--- src/rtl/rr_chan_mux_pkg.sv ---
// Shared constants and helpers for the rr_chan_mux channel multiplexer.
// Optional packet locking in the top is enabled with RR_CHAN_MUX_LOCK_EN.
package rr_chan_mux_pkg;

  localparam logic MODE_FIXED = 1'b0;
  localparam logic MODE_RR    = 1'b1;

  // Next channel index with wrap from n-1 back to 0.
  function automatic int unsigned next_idx(input int unsigned idx, input int unsigned n);
    return (idx + 1 >= n) ? 0 : idx + 1;
  endfunction

endpackage

--- src/rtl/rr_arb_n.sv ---
// Combinational N-way round-robin arbiter: grants the first requester found
// scanning upward from i_ptr+1 (mod N). The pointer register lives in the caller.
module rr_arb_n
  import rr_chan_mux_pkg::*;
#(
  parameter int N  = 8,
  parameter int SW = $clog2(N)
) (
  input  logic [N-1:0]  i_req,
  input  logic [SW-1:0] i_ptr,
  output logic [N-1:0]  o_grant
);

  logic [SW-1:0] w_idx;
  logic          w_found;

  always_comb begin
    o_grant = '0;
    w_found = 1'b0;
    w_idx   = i_ptr;
    // The last iteration revisits i_ptr itself, so it has the lowest priority.
    for (int k = 0; k < N; k++) begin
      w_idx = SW'(next_idx(32'(w_idx), N));
      if (!w_found && i_req[w_idx]) begin
        o_grant[w_idx] = 1'b1;
        w_found        = 1'b1;
      end
    end
  end

endmodule

--- src/rtl/rr_chan_mux.sv ---
// N-channel, W-bit stream multiplexer with fixed-select or round-robin arbitration
// and a registered output stage. Define RR_CHAN_MUX_LOCK_EN for packet locking.
module rr_chan_mux
  import rr_chan_mux_pkg::*;
#(
  parameter  int N  = 8,
  parameter  int W  = 8,
  localparam int SW = $clog2(N)
) (
  input  logic           clk,
  input  logic           rst,
  input  logic           mode,
  input  logic [SW-1:0]  sel,
  input  logic [N*W-1:0] in_data,
  input  logic [N-1:0]   in_valid,
  output logic [N-1:0]   in_ready,
  output logic [W-1:0]   out_data,
  output logic [SW-1:0]  out_chan,
  input  logic           out_ready,
`ifdef RR_CHAN_MUX_LOCK_EN
  input  logic [N-1:0]   in_last,
  output logic           out_last,
`endif
  output logic           out_valid
);

  // Handshake: a beat moves when valid & ready are both high at a rising edge.
  // Producers never wait on ready before raising valid; ready never waits on valid
  // except through the grant. The output beat holds until out_ready is seen high.

  logic          r_out_valid;
  logic [W-1:0]  r_out_data;
  logic [SW-1:0] r_out_chan;
  logic [SW-1:0] r_ptr;

  logic          w_load;
  logic [N-1:0]  w_rr_grant;
  logic [N-1:0]  w_fix_grant;
  logic [N-1:0]  w_grant;
  logic [SW-1:0] w_gidx;
  logic [W-1:0]  w_gdata;
  logic          w_xfer;

  // Nothing is accepted while in reset, so a producer never loses a beat to it.
  assign w_load = ~rst & (~r_out_valid | out_ready);

  rr_arb_n #(
    .N  (N),
    .SW (SW)
  ) u_arb (
    .i_req   (in_valid),
    .i_ptr   (r_ptr),
    .o_grant (w_rr_grant)
  );

  // An out-of-range sel matches no channel and so grants nothing.
  always_comb begin
    w_fix_grant = '0;
    for (int c = 0; c < N; c++) begin
      w_fix_grant[c] = (sel == SW'(c)) & in_valid[c];
    end
  end

`ifdef RR_CHAN_MUX_LOCK_EN
  logic          r_lock;
  logic [SW-1:0] r_lock_chan;
  logic          r_out_last;

  always_comb begin
    w_grant = (mode == MODE_RR) ? w_rr_grant : w_fix_grant;
    if (r_lock) begin
      w_grant              = '0;
      w_grant[r_lock_chan] = in_valid[r_lock_chan];
    end
  end
`else
  assign w_grant = (mode == MODE_RR) ? w_rr_grant : w_fix_grant;
`endif

  always_comb begin
    w_gidx  = '0;
    w_gdata = '0;
    for (int c = 0; c < N; c++) begin
      if (w_grant[c]) begin
        w_gidx  = w_gidx | SW'(c);
        w_gdata = w_gdata | in_data[c*W +: W];
      end
    end
  end

  assign in_ready = w_grant & {N{w_load}};
  assign w_xfer   = |in_ready;

  always_ff @(posedge clk) begin
    if (rst) begin
      r_out_valid <= 1'b0;
      r_out_data  <= '0;
      r_out_chan  <= '0;
      r_ptr       <= SW'(N - 1);
    end else if (w_load) begin
      if (w_xfer) begin
        r_out_valid <= 1'b1;
        r_out_data  <= w_gdata;
        r_out_chan  <= w_gidx;
        if (mode == MODE_RR) r_ptr <= w_gidx;
      end else begin
        r_out_valid <= 1'b0;
      end
    end
  end

`ifdef RR_CHAN_MUX_LOCK_EN
  always_ff @(posedge clk) begin
    if (rst) begin
      r_lock      <= 1'b0;
      r_lock_chan <= '0;
      r_out_last  <= 1'b0;
    end else if (w_xfer) begin
      r_out_last  <= in_last[w_gidx];
      r_lock      <= ~in_last[w_gidx];
      r_lock_chan <= w_gidx;
    end
  end

  assign out_last = r_out_last;
`endif

  assign out_valid = r_out_valid;
  assign out_data  = r_out_data;
  assign out_chan  = r_out_chan;

endmodule

--- config.mk ---
export PLATFORM = asap7
export DESIGN_NAME = rr_chan_mux
export DESIGN_NICKNAME = d
export VERILOG_FILES = /design/src/rtl/rr_chan_mux_pkg.sv /design/src/rtl/rr_arb_n.sv /design/src/rtl/rr_chan_mux.sv
export SDC_FILE = /design/constraint.sdc
export NUM_CORES = 1
export LEC_CHECK = 0
export ABC_AREA = 0
export BUFFER_PORTS_ARGS = -buffer_cell BUFx2_ASAP7_75t_R
export CORE_ASPECT_RATIO = 2
export CORE_UTILIZATION = 40
export CORNER = WC
export DETAILED_ROUTE_END_ITERATION = 6
export PLACE_DENSITY = 0.68
export SLEW_MARGIN = 15
export SYNTH_ARGS = -nofsm -noshare
export SYNTH_HDL_FRONTEND = slang
export SYNTH_HIERARCHICAL = 1
export SYNTH_MINIMUM_KEEP_SIZE = 0
export SYNTH_SLANG_ARGS = --single-unit
--- constraint.sdc ---
# times in ps, capacitances in fF
create_clock -name clk -period 780 [get_ports clk]
set_clock_uncertainty 10 [all_clocks]
set_input_delay 39 -clock clk [delete_from_list [all_inputs] [get_ports clk]]
set_output_delay 39 -clock clk [all_outputs]
set_load 1 [all_outputs]
After elaboration in Yosys (flattened, before gate mapping)

Index checks and enable logic that the tools add are counted.

Bits in registers: 15
Input bits: 79
Output and inout bits: 20

Add/sub/neg operators: 8
$lt $le $gt $ge: 24
Eq/ne operators: 7
Mux-type cells: 72
Bitwise gates (word level): 27
Reductions and logical operators: 26

Operators by type and width:

| operator                                                          | number |
|---|---|
| 2-to-1 mux 8 bit                                                  | 17 |
| OR 8 bit                                                          | 14 |
| 2-to-1 mux 3 bit                                                  | 12 |
| adder 3 x 1 -> 4 bit, second input constant                       | 8 |
| greater-or-equal comparator 4 bit, second input constant          | 8 |
| less-than comparator 3 x 4 -> 1 bit, second input constant        | 8 |
| 2-to-1 mux 1 bit                                                  | 25 |
| binary-select mux 1 bit (select 3 bit)                            | 8 |
| demux 1 bit (select 3 bit)                                        | 8 |
| greater-or-equal comparator 3 x 1 -> 1 bit, second input constant | 8 |
| logical AND 1 bit                                                 | 15 |
| equality test 3 bit, second input constant                        | 4 |
| AND 1 bit                                                         | 9 |
| AND 8 bit                                                         | 1 |
| OR reduction 8 bit                                                | 1 |
| zero test 1 bit                                                   | 7 |
| equality test 3 x 2 -> 1 bit, second input constant               | 2 |
| 2-to-1 mux 2 bit                                                  | 2 |
| equality test 3 x 1 -> 1 bit, second input constant               | 1 |
| zero test 3 bit                                                   | 1 |
| AND reduction 3 bit                                               | 1 |
| inverter 1 bit                                                    | 2 |
| AND reduction 2 bit                                               | 1 |
| OR 1 bit                                                          | 1 |

Logic depth before layout (Yosys ltp)

Gate-level depths: netlist of the first run.

Word-level depth: 46
Mapped depth: 19
Gate-level depth less buffers: 14

Cells and area by module

Netlist of the first run, hierarchy kept.

Modules (own cells, without submodules):

| module      | instances | cells each | area an instance (um2) |
|---|---|---|---|
| rr_chan_mux | 1         | 218        | 23.722 |
| rr_arb_n    | 1         | 177        | 17.350 |

Worst setup path before layout of the first run

OpenSTA, ideal clock, no wires.

Kind: flip-flop to flip-flop
Start point: register r_ptr[1]
End point: register r_out_chan[0] (netlist: out_chan[0])
Library setup time: 27.3 ps
Data arrival time: 844.1 ps
Path slack: -101.4 ps
Cell stages (with the launch flop): 19
Path buffers: 4
Period minus slack after synthesis: 881.4 ps
Cells stage by stage: DFFHQNx1 > INVx1 > INVx2 > BUFx3 > OA211x2 > OR3x1 > AND4x2 > BUFx4f > AND3x1 > OR3x1 > OR4x1 > AND2x2 > AO21x1 > OR5x1 > OA21x2 > NOR2x1 > BUFx3 > OA211x2 > BUFx3

Elaborated cells on any way between the ends: 127
Classes of those cells: add/sub: 8; order compare: 24; mux: 63; bitwise: 8; reduce/logical: 24

RTL lines:

| element                                | RTL line              | text |
|---|---|---|
| start: declaration                     | rr_chan_mux.sv:34     | `logic [SW-1:0] r_ptr;` |
| start signal: assignment               | rr_chan_mux.sv:99     | `r_ptr <= SW'(N - 1);` |
| start signal: assignment               | rr_chan_mux.sv:105    | `if (mode == MODE_RR) r_ptr <= w_gidx;` |
| adder 3 x 1 -> 4 bit (*)               | rr_chan_mux_pkg.sv:10 | `return (idx + 1 >= n) ? 0 : idx + 1;` |
| greater-or-equal comparator 4 bit      | rr_chan_mux_pkg.sv:10 |  |
| 2-to-1 mux 3 bit (*)                   | rr_chan_mux_pkg.sv:10 |  |
| adder 3 x 1 -> 4 bit                   | rr_chan_mux_pkg.sv:10 |  |
| greater-or-equal comparator 4 bit      | rr_chan_mux_pkg.sv:10 |  |
| 2-to-1 mux 3 bit                       | rr_chan_mux_pkg.sv:10 |  |
| adder 3 x 1 -> 4 bit                   | rr_chan_mux_pkg.sv:10 |  |
| greater-or-equal comparator 4 bit      | rr_chan_mux_pkg.sv:10 |  |
| [... 18 more ...]                      | -                     |  |
| 2-to-1 mux 1 bit (implied by the code) | rr_arb_n.sv:25        | `o_grant[w_idx] = 1'b1;` |
| demux 1 bit (select 3 bit)             | rr_arb_n.sv:25        |  |
| OR 8 bit (no line)                     | -                     |  |
| 2-to-1 mux 8 bit (*)                   | rr_arb_n.sv:24        | `if (!w_found && i_req[w_idx]) begin` |
| via w_rr_grant[3]                      | rr_chan_mux.sv:37     | `logic [N-1:0] w_rr_grant;` |
| 2-to-1 mux 8 bit (*)                   | rr_chan_mux.sv:77     | `assign w_grant = (mode == MODE_RR) ? w_rr_grant : w_fix_grant;` |
| 2-to-1 mux 2 bit                       | rr_chan_mux.sv:84     | `if (w_grant[c]) begin` |
| 2-to-1 mux 3 bit (4 in a row)          | rr_chan_mux.sv:84     |  |
| end signal: assignment                 | rr_chan_mux.sv:104    | `r_out_chan <= w_gidx;` |
| end: declaration                       | rr_chan_mux.sv:33     | `logic [SW-1:0] r_out_chan;` |

Mark *: on every way through the listed nets, which the timed path passes. The rest lies on a longest branch. The select of a mux whose other input is x is not followed.
A chain may end at the register's enable or synchronous reset.

Worst setup path in the final report of the first run

Start point: register r_ptr[0]
End point: register r_out_chan[1] (netlist: out_chan[1])

The elaborated chain is that of the path after synthesis.

==> results of run 1 <==
## kinds of logic after synthesis
kind of cell,count (synthesis)
and+or+nand+nor,185
AOI/OAI and AO/OA,134
buffers and inverters,57
DFF,15
xor gates and xnor gates,4
## through the flow
step / util / setup WS [ps]
after global placement: 0.5408 / -46.73
after global routing: 0.5752 / -61.92
after floorplan: - / -69.71
after CTS: 0.5641 / -39.56
after detailed placement: 0.5408 / -60.07
final: 0.5752 / -44.03
## cells in the final DEF (no fill, tap or decap), types with 16 or more instances in the layout
cell type  count
OR3x1         24
BUFx6f        16
AND2x2        32
NAND2x1       16
OA21x2        83
NOR2x1        16
OA211x2       18
AND3x1        24
BUFx3         25
INVx1         28
BUFx2        140
OR4x1         32
## registers in the layout (all words and copies together) (netlist names)
name       count
out_data       8
out_chan       3
out_valid      1
r_ptr          3
## layer usage
layer  up-vias  routed length (um)  global-route usage
M2        2492                 406              0.1708
M4          80                  94             0.01502
M5           0                  89             0.04192
M3         320                 915              0.3227
M6           0                   0                   0
M7           -                   0                   0
M1        1810                   -                   -
## how the worst max path moves through the flow
stage	slack [ps]	start	endpoint	cells after the start
finish	-44	r_ptr[0]	out_chan[1]	15
global route	-62	r_ptr[0]	out_data[0]	15
CTS	-40	r_ptr[0]	out_data[0]	15
detailed placement	-60	r_ptr[0]	out_chan[2]	16
global placement	-47	r_ptr[0]	out_chan[2]	16
floorplan	-70	r_ptr[0]	out_chan[0]	17
## where the power goes
part,switching [mW],leakage [nW],internal [mW]
clock,0.00637,9.19,0.00961
combinational,0.147,866,0.158
sequential,0.00457,42.5,0.0341
total,0.158,917,0.202
## area by class of cell
| type | count | area (sq um) |
|---|---|---|
| repair inverters | 1 | 0.05832 |
| clock buffers | 4 | 0.5103 |
| fillers | 569 | 42.52 |
| well taps | 104 | 3.033 |
| repair buffers | 182 | 14.84 |
| flip-flops and latches | 15 | 4.374 |
| multi-input cells | 325 | 33.27 |
| inverters | 32 | 1.473 |
## cells in the mapped netlist
cell	count	area (sq um)
NAND2x1	16	1.400
XNOR2x2	4	0.6415
AND4x1	16	1.633
AOI211x1	1	0.1750
AO21x1	6	0.5249
NOR2x1	19	1.662
OR2x2	7	0.6124
AND2x2	34	2.974
OR4x1	32	3.266
AOI21x1	2	0.2333
OR3x1	24	2.100
INVx1	31	1.356
AO221x1	2	0.2916
OA21x2	81	8.267
AND5x1	3	0.3499
AO32x1	9	1.050
BUFx3	7	0.6124
NOR2x2	2	0.2916
OR5x1	5	0.5832
INVx2	1	0.05832
BUFx4f	3	0.3499
DFFHQNx1	15	4.374
BUFx2	10	0.7290
OAI21x1	12	1.400
AOI221x1	1	0.2041
OR3x2	1	0.1021
BUFx12f	2	0.5249
AND3x1	25	2.187
OA211x2	18	2.100
BUFx6f	3	0.4374
AND4x2	1	0.1166
AO211x2	2	0.4666
## critical path, delay by kind of cell, from the launching register on
family | cells | cell delay [ps]
AND/OR/NAND/NOR | 8 | 387
buffers and inverters | 3 | 115
flip-flops | 1 | 107
AO/OA/AOI/OAI | 4 | 201
## what timing repair did
action / 4_1_cts / 5_1_grt
pin swaps: 8 / 12
hold endpoints to repair: 1 / 0
gates cloned: 3 / 2
resized for setup: 32 / 13
hold buffers: 2 / 0
setup buffers: 7 / 6
setup endpoints to repair: 23 / 23
==> summary.txt, run 1 <==
Synthesis
  • Distinct cells, synth: 32
  • Complex-gate fraction of the synthesized area: 0.3582
  • Mapped Nets: 474
  • Main combinational cell family by area after synthesis: simple AND/OR/NAND/NOR gates
  • Post-synthesis cell area: 41.07 sq um
  • Syn avg cell area: 0.1040 sq um
  • Register area share after synthesis: 0.1065
  • Area share of and/or/nand/nor cells after synthesis: 0.4207
  • Post-synthesis adder-cell area fraction: 0
  • Xor/xnor share of the synthesized area: 0.01562
  • Number of synthesized register bits: 15
  • Synth warn: 33
  • Post-Synthesis Cells: 395

Timing
  • Max Slew Vio Count: 0
  • Min Clock Period, post-route: 824.0 ps
  • Setup TNS: -687.0 ps
  • Final hold violation count: 0
  • Worst slew pin tran: 134.9 ps
  • RSZ-0062 raised after global routing: yes
  • Max Freq: 1.214 GHz
  • Final setup viols: 23
  • Setup WS post-layout: -44.03 ps
  • Final period util: 1.056
  • Hold_ws: 13.93 ps
  • Slew margin rel.: 0.5785

Global routing
  • Total grt overflow: 0
  • First-pass GRT wire length: 2209 um
  • Number of global-route vias before repair: 4475
  • Overall Global Routing Usage: 0.1170
  • Largest net degree at the start of global routing: 15

Clock network
  • Worst-Skew Late Latency: 74 ps
  • Root Buffer: BUFx4
  • Num CTS Buffers: 3
  • Clk slew on worst S/H paths: 31 ps
  • CTS H-tree depth: 1
  • Num Clock Sinks: 15
  • CTS tree: done
  • Worst-case clock buffer depth: 2

Setup path
  • Worst Setup Path Type: reg2reg
  • CP Cell Sequence: INVx2, BUFx6f, OA211x2, OR3x2, BUFx3, AND4x2, AND4x1, OR3x1, OR4x1, AND2x4, AO21x1, OR5x1, OA21x2, OR3x1, OA211x2
  • Critical path fanouts, max: 7
  • Worst Path Arrival: 887 ps
  • R2R Path End: out_chan[1]
  • Reg2Reg Depth: 15
  • Reg-to-reg startpoint: r_ptr[0]
  • Required @ worst endpoint: 843 ps
  • Reg2Reg Setup Slack: -44 ps
  • Worst stage delay on the critical path: 107 ps
  • CP Launch Type: flop
  • Worst path slowest cell: DFFHQNx1
  • Setup crit end kind: flop

Placed design
  • HPWL after DPL: 1224 um
  • Dpl cells: 639
  • Cell area after placement: 54.12 sq um
  • Port bufs: 98
  • Gpl congestion: 0.6026

Cells and area
  • ANT cells: 0
  • Layout Nets: 639
  • Layout cell share with drive strength beyond 1: 0.6243
  • Final std cells w/o fill: 663
  • Design Area, Final: 57.56 sq um
  • Area grow syn2layout: 40.15%

Route
  • First-pass DRT Iterations: 4
  • Vias per cell: 7.092
  • DRC violations left: 0
  • Drt wl/cell: 2.270 um
  • Via count: 4702
  • Drt total wl: 1505 um
  • 1st-iter DRT viols: 122
  • ANT nets after route: 0

Job
  • Max-cap violation count: 0

Min path
  • Hold wc startpoint: out_ready
  • Hold EP: out_valid
  • Hold Path Depth: 4
  • Hold crit path type: in2reg

Run status
  • Failing checks: setup timing
  • Outcome: finished with violations

Pwr
  • Leak pwr: 917.3 nW
  • VDD IR-drop max: 0.001130 V
  • Power per cell area: 6259 nW/um^2
  • Final Power: 0.3603 mW

Floorplan
  • I/O pins: 99
  • FP Rows: 52
  • Die Span X: 9.165 um
  • Die area: 149.7 sq um
  • Core ar.: 100.1 sq um
  • Die H: 16.33 um
  • Initial Util: 0.4104
(Power assumes the default switching activity.)
==> run 2, diff against run 1 <==
Settings changed: PLACE_DENSITY 0.68 to 0.66.
Clock period 780 ps to 840 ps, I/O delays scaled along.
==> run 2 against run 1 <==
  * The run now ends clean
  * Core utilization down 5.9 points
  * Combinational power decreased by 25%
  * Fmax fell by 1.1%
  * Non-clock buffer count decreased by 59
  * Design area is 10% lower
  * Register-to-register slack gained 51 ps
  * Via count shrank 5.7%
  * Largest power group unchanged
==> summary.txt, run 2 (same netlist as run 1, synthesis figures left out) <==
Setup path
  • Worst Setup Path Type: reg2reg
  • Required @ worst endpoint: 902 ps (+59 ps)
  • Worst Path Arrival: 896 ps (+8 ps)
  • Setup crit end kind: flop
  • Critical path fanouts, max: 21 (+14)
  • CP Launch Type: flop

Cells and area
  • Filler cells: 588 (+3.3%)
  • Layout Nets: 578 (-9.5%)
  • Area grow syn2layout: 25.81%
  • Reg area: 4.374 sq um (unchanged)
  • Layout cell share with drive strength beyond 1: 0.5703 (-0.05405)
  • Max reg flops: 8 (unchanged)
  • Area of the multi-input gates: 32.91 sq um (-1.1%)
  • Leading cell type in the layout, fill and taps excluded: BUFx2
  • ANT cells: 0 (unchanged)
  • Commonest non-fill, non-tap cells in the layout: BUFx2, OA21x2, AND2x2, OR4x1, INVx1

Run status
  • Outcome: finished, final reports clean

Route
  • Wire length on M3: 831 um (-9.2%)
  • First-pass DRT Iterations: 4 (unchanged)
  • WL M4: 100 um (+6.4%)
  • DRC violations left: 0 (unchanged)
  • Drt wl/cell: 2.332 um (+2.7%)
  • ANT nets after route: 0 (unchanged)
  • M2 Wirelength: 395 um (-2.7%)
  • Drt total wl: 1404 um (-6.7%)
  • Via count: 4432 (-5.7%)
  • 1st-iter DRT viols: 101 (-17%)
  • Vias per cell: 7.362 (+3.8%)

Global routing
  • Largest net degree at the start of global routing: 22 (+7)
  • Total grt overflow: 0 (unchanged)
  • First-pass GRT wire length: 2082 um (-5.7%)
  • Overall Global Routing Usage: 0.1099 (-0.007132)
  • Number of global-route vias before repair: 4117 (-8.0%)

Pwr
  • Leak pwr: 768.7 nW (-16%)
  • Clock share of power: 0.052 (+0.008)
  • Final Power: 0.2807 mW (-22%)
  • Sw Pwr: 0.1323 mW (-16%)
  • Switching Fraction: 0.4715 (+0.03341)
  • Sequential power share: 0.128 (+0.021)
  • P_int: 0.1476 mW (-27%)
  • Logic pwr share: 0.820 (-0.028)
  • Power per cell area: 5432 nW/um^2 (-13%)
  • VDD IR-drop max: 0.001183 V (+4.7%)

Clock network
  • Clk slew on worst S/H paths: 30 ps (about the same)
  • Worst-case clock buffer depth: 2 (unchanged)
  • Num Clock Sinks: 15 (unchanged)
  • Num CTS Buffers: 3 (unchanged)
  • Worst-Skew Late Latency: 73 ps (about the same)
  • CTS tree: done
  • CTS H-tree depth: 1 (unchanged)
  • Root Buffer: BUFx4

Floorplan
  • Die Span X: 9.165 um (unchanged)
  • Die H: 16.33 um (unchanged)
  • Initial Util: 0.4104 (unchanged)
  • Die area: 149.7 sq um (unchanged)
  • Core ar.: 100.1 sq um (unchanged)
  • FP Rows: 52 (unchanged)
  • I/O pins: 99 (unchanged)

Job
  • Max-cap violation count: 0 (unchanged)

Timing
  • Final hold violation count: 0 (unchanged)
  • Max Slew Vio Count: 0 (unchanged)
  • Slew margin rel.: 0.5599 (-0.01865)
  • RSZ-0062 raised after global routing: yes
  • Final period util: 0.9919 (-0.06456)
  • Min Clock Period, post-route: 833.2 ps (+9.152 ps)
  • Worst slew pin tran: 140.8 ps (+5.969 ps)
  • Setup TNS: 0 ps (+687.0 ps)
  • Max Freq: 1.200 GHz (-1.1%)
  • Final setup viols: 0 (-100%)
  • Setup WS post-layout: 6.822 ps (+50.85 ps)

Min path
  • Hold crit path type: in2reg

Placed design
  • Place WS: 8.156 ps (+68.23 ps)
  • Gpl congestion: 0.5894 (-2.2%)
  • Port bufs: 98 (unchanged)
  • HPWL after DPL: 1158 um (-5.4%)
run 2: metrics by stage:
step	hold WS (ps)	instances	util	cell area, sq um
floorplan	53.42	395	-	41.25
global placement	76.37	594	0.5042	50.46
detailed placement	75.25	594	0.5042	50.46
CTS	20.82	600	0.5108	51.12
global route	20.87	602	0.5163	51.67
finish	21.29	602	0.5163	51.67
run 2: worst paths after layout:
kind	from	to	slack, ps	depth (start not counted)
worst min register to register	out_data[6]	out_data[6]	85	2
worst max register to register	r_ptr[0]	out_chan[0]	7	15
worst min-delay path	out_ready	out_valid	21	4
worst max-delay path	r_ptr[0]	out_chan[0]	7	15
run 2: cell type report:
type / instances / area share
Inverter: 32 / 0.02850
Tap cell: 104 / 0.05869
Sequential cell: 15 / 0.08465
Clock buffer: 4 / 0.009876
Multi-Input combinational cell: 324 / 0.6369
Timing Repair Buffer: 123 / 0.1814
run 2: power groups by stage:
stage                     Sequential, mW  Clock (mW)  Combinational (mW)
after floorplan                   0.0359           0               0.187
after global placement            0.0364           0               0.218
after detailed placement          0.0365           0               0.219
after CTS                         0.0357      0.0147               0.220
after global routing              0.0362      0.0153               0.237
final                             0.0359      0.0147               0.230
run 2: routing by layer:
layer | up-vias | GRT usage | share of wire
M2 | 2359 | 0.1743 | 0.28
M5 | 0 | 0.04080 | 0.056
M1 | 1686 | - | -
M6 | 0 | 0 | 0
M4 | 69 | 0.01609 | 0.071
M3 | 318 | 0.2885 | 0.59
M7 | - | 0 | 0
run 2: worst max-delay path, stage by stage, from the launching register on:
cell      delay, ps
DFFHQNx1         95
INVx2            29
BUFx12f          36
NAND2x1          18
OA211x2          59
OR3x1            57
OA21x2           37
OA211x2          73
AO32x1           52
OR4x1            56
AND2x4           32
AO21x1           35
OR5x1            74
OA21x2           60
OR3x1            50
OA211x2          53
run 2: repair_timing:
item	CTS	global route
hold buffers	2	0
setup buffers	0	1
gates resized for setup	0	11
endpoints found under the hold margin	1	0
endpoints found under the setup margin	0	14
==> run 3, diff against run 2 <==
Settings changed: ABC_AREA 0 to 1, PLACE_DENSITY 0.66 to default.
==> run 3 against run 2 <==
  * Global-route usage fell by 2.6 points
  * Sequential share of layout area shrank 1.9 points
  * First-iteration DRC count is 48% lower
  * Clock-buffer cell count did not move
  * Sequential power shrank 12%
  * Synthesized cell count up 27%
  * Critical path type unchanged
  * Cell count rose by 25%
  * Register-to-register slack better by 19 ps
  * Critical path depth grew 7
  * Highest routed layer unchanged
==> summary.txt, run 3 <==
Pwr
  • Clock share of power: 0.022 (-0.030)
  • Leak pwr: 776.8 nW (+1.1%)
  • Power per cell area: 7450 nW/um^2 (+37%)
  • Final Power: 0.4985 mW (+78%)
  • Sw Pwr: 0.2904 mW (+120%)
  • VDD IR-drop max: 0.002347 V (+98%)
  • Logic pwr share: 0.915 (+0.095)
  • P_int: 0.2074 mW (+41%)
  • Sequential power share: 0.063 (-0.065)
  • Switching Fraction: 0.5825 (+0.1109)

Run status
  • Outcome: finished, final reports clean

Route
  • ANT nets after route: 0 (unchanged)
  • Vias per cell: 5.952 (-19%)
  • First-pass DRT Iterations: 4 (unchanged)
  • 1st-iter DRT viols: 53 (-48%)
  • Via count: 4482 (+1.1%)
  • DRC violations left: 0 (unchanged)
  • Drt total wl: 1287 um (-8.3%)
  • Drt wl/cell: 1.709 um (-27%)

Cells and area
  • Commonest non-fill, non-tap cells in the layout: BUFx2, NOR2x1, INVx1, NAND2x1, NAND3x1
  • Layout cell share with drive strength beyond 1: 0.3239 (-0.2464)
  • Filler cells: 757 (+29%)
  • Design Area, Final: 66.91 sq um (+29%)
  • ANT cells: 0 (unchanged)
  • Layout Nets: 713 (+23%)
  • Core Util, Final: 0.5099 (-0.006428)
  • Leading cell type in the layout, fill and taps excluded: BUFx2
  • Max reg flops: 8 (unchanged)
  • Area grow syn2layout: 25.83% (about the same)

Floorplan
  • Core ar.: 131.2 sq um (+31%)
  • Initial Util: 0.4052 (-0.005184)
  • FP Rows: 60 (+15%)
  • I/O pins: 99 (unchanged)
  • Die H: 18.30 um (+12%)
  • Die area: 185.8 sq um (+24%)
  • Die Span X: 10.15 um (+11%)

Synthesis
  • Synth warn: 33 (unchanged)
  • Main combinational cell family by area after synthesis: simple AND/OR/NAND/NOR gates
  • Largest area contributor in the netlist: NOR2x1
  • Post-Synthesis Cells: 501 (+27%)
  • Synth top cells by count: NOR2x1, INVx1, NAND2x1, NAND3x1, AOI21x1
  • Cell with the most instances after synthesis: NOR2x1
  • Post-synthesis adder-cell area fraction: 0 (unchanged)
  • Register area share after synthesis: 0.08226 (-0.02424)
  • Post-synthesis cell area: 53.17 sq um (+29%)
  • Complex-gate fraction of the synthesized area: 0.2701 (-0.08810)
  • Number of synthesized register bits: 15 (unchanged)
  • Dominant synthesized flop cell: DFFHQNx1
  • Mapped Nets: 580 (+22%)
  • Yosys top cell area share: 0.1530 (-0.04828)
  • Top post-synthesis cells by area: NOR2x1, NAND3x1, NAND2x1
  • Share of synthesized registers carrying an async set or reset: 0 (unchanged)
  • Area share of and/or/nand/nor cells after synthesis: 0.5010 (+0.08030)
  • Xor/xnor share of the synthesized area: 0.01810 (+0.002478)
  • Distinct cells, synth: 30 (-6.3%)
  • Syn avg cell area: 0.1061 sq um (+2.1%)

Timing
  • Final period util: 0.9690 (-0.02293)
  • Max Freq: 1.229 GHz (+2.4%)
  • Final hold violation count: 0 (unchanged)
  • Setup WS post-layout: 26.08 ps (+19.26 ps)
  • Final setup viols: 0 (unchanged)
  • Setup TNS: 0 ps (unchanged)
  • Min Clock Period, post-route: 813.9 ps (-19.26 ps)
  • Max Slew Vio Count: 0 (unchanged)
  • Worst slew pin tran: 198.0 ps (+57.13 ps)
  • Slew margin rel.: 0.3814 (-0.1785)
  • RSZ-0062 raised after global routing: yes

Clock network
  • Root Buffer: BUFx4
  • CTS H-tree depth: 1 (unchanged)
  • Worst-Skew Late Latency: 70 ps (-4 ps)
  • Num CTS Buffers: 3 (unchanged)
  • Clk slew on worst S/H paths: 27 ps (-3 ps)
  • Worst-case clock buffer depth: 2 (unchanged)
  • CTS tree: done
  • Num Clock Sinks: 15 (unchanged)

Setup path
  • Worst Setup Path Type: reg2reg
  • Worst stage delay on the critical path: 99 ps (+5 ps)
  • Reg2Reg Setup Slack: 26 ps (+19 ps)
  • Worst path slowest cell: DFFHQNx1
  • Worst setup startpoint: r_ptr[0]
  • CP delay by family, top: simple AND/OR/NAND/NOR gates
  • Levels on crit path: 22 (+7)
  • Worst Path Arrival: 855 ps (-41 ps)
  • Setup crit end: out_data[2]
  • Reg-to-reg startpoint: r_ptr[0]
  • Critical path fanouts, max: 10 (-52%)
  • Setup crit end kind: flop
  • CP Cell Sequence: INVx3, BUFx2, NOR2x1, NOR2x1, AND2x4, OAI21x1, NAND2x2, INVx4, NAND3x2, NOR3x2, BUFx6f, NAND3x1, NAND3x1, AND2x2, AOI21x1, NAND2x2, OAI21x1, NAND2x2, BUFx6f, INVx5, NOR2x1, NOR2x1
  • Most common cell on crit path: NOR2x1
  • Reg2Reg Depth: 22 (+7)
  • R2R Path End: out_data[2]
  • Worst path buffer plus inverter count: 6 (+4)
  • CP Launch Type: flop
  • Required @ worst endpoint: 881 ps (-22 ps)

Placed design
  • Gpl congestion: 0.5665 (-3.9%)
  • Port bufs: 98 (unchanged)
  • Cell area after placement: 64.62 sq um (+28%)
  • HPWL after DPL: 1120 um (-3.2%)
  • Place WS: 9.191 ps (+1.035 ps)

Global routing
  • Largest net degree at the start of global routing: 17 (-23%)
  • First-pass GRT wire length: 2013 um (-3.3%)
  • Overall Global Routing Usage: 0.08353 (-0.02637)
  • Total grt overflow: 0 (unchanged)
  • Number of global-route vias before repair: 4229 (+2.7%)

Min path
  • Hold crit path type: in2reg

Job
  • Max-cap violation count: 0 (unchanged)
run 3: cell count changes in the layout (fill, tap and decap cells not counted), sizes merged, moves of 17 or more:
cell	before	now
OA21	82	3
NOR2	21	93
INV	32	95
NAND2	16	65
NAND3	0	46
AOI21	2	37
OR4	32	1
BUF	127	151
OAI21	12	36
OR3	25	1
OA211	18	0
AND3	25	8
AND4	17	0
run 3: stage by stage:
step                      hold WS [ps]  std cells
after global routing             9.759        753
after global placement           67.11        735
final                            10.26        753
after floorplan                  57.55        501
after detailed placement         66.88        735
after CTS                        10.12        740
run 3: logic make-up after synthesis:
kind of cell | count (synthesis)
simple gates | 248
buf+inv | 114
xor+xnor | 6
compound gates | 118
flops | 15
run 3: cell type report:
type | instances | area, sq um | share of cell area
Clock buffer | 4 | 0.3791 | 0.005666
Inverter | 94 | 4.418 | 0.06603
Multi-Input combinational cell | 372 | 42.33 | 0.6326
Sequential cell | 15 | 4.374 | 0.06537
Tap cell | 120 | 3.499 | 0.05230
Timing Repair Buffer | 147 | 11.85 | 0.1772
Timing Repair inverter | 1 | 0.05832 | 0.0008716
run 3: power groups by stage:
stage               logic [mW]  registers (mW)  clock network (mW)
floorplan                0.364          0.0318                   0
global placement         0.425          0.0319                   0
detailed placement       0.425          0.0319                   0
CTS                      0.430          0.0313              0.0110
global route             0.477          0.0319              0.0115
finish                   0.456          0.0316              0.0109
run 3: what timing repair did:
item                       CTS  global route
hold buffers                 1             0
gates resized for setup      5            12
cloned                       0             2
setup endpoints to repair    5            21
pin swaps                    0             5
setup buffers                0            11
hold endpoints to repair     2             0
run 3: worst register-to-register path: cells and delay by family (launching register included):
family	cells	stage delay (ps)
flip-flops	1	99
AO/OA/AOI/OAI	3	91
AND/OR/NAND/NOR	13	389
buffers and inverters	6	205
run 3: worst min-delay path by stage:
| stage | startpoint | end | slack [ps] | cells after the start |
|---|---|---|---|---|
| 2_1_floorplan | out_ready | out_valid | 58 | 2 |
| 3_3_place_gp | rst | out_chan[0] | 67 | 2 |
| 3_5_place_dp | rst | out_chan[1] | 67 | 2 |
| 4_1_cts | out_ready | out_valid | 10 | 3 |
| 5_1_grt | out_ready | out_valid | 10 | 3 |
| 6_report | rst | out_chan[1] | 10 | 3 |
run 3: routing by layer:
metal	routed length, um	vias to the layer above	part of all wire	global-route usage
M7	0	-	0	0
M6	0	0	0	0
M5	74	0	0.057	0.03105
M4	94	62	0.073	0.01281
M3	618	221	0.48	0.1632
M2	500	2333	0.39	0.2002
M1	-	1866	-	-
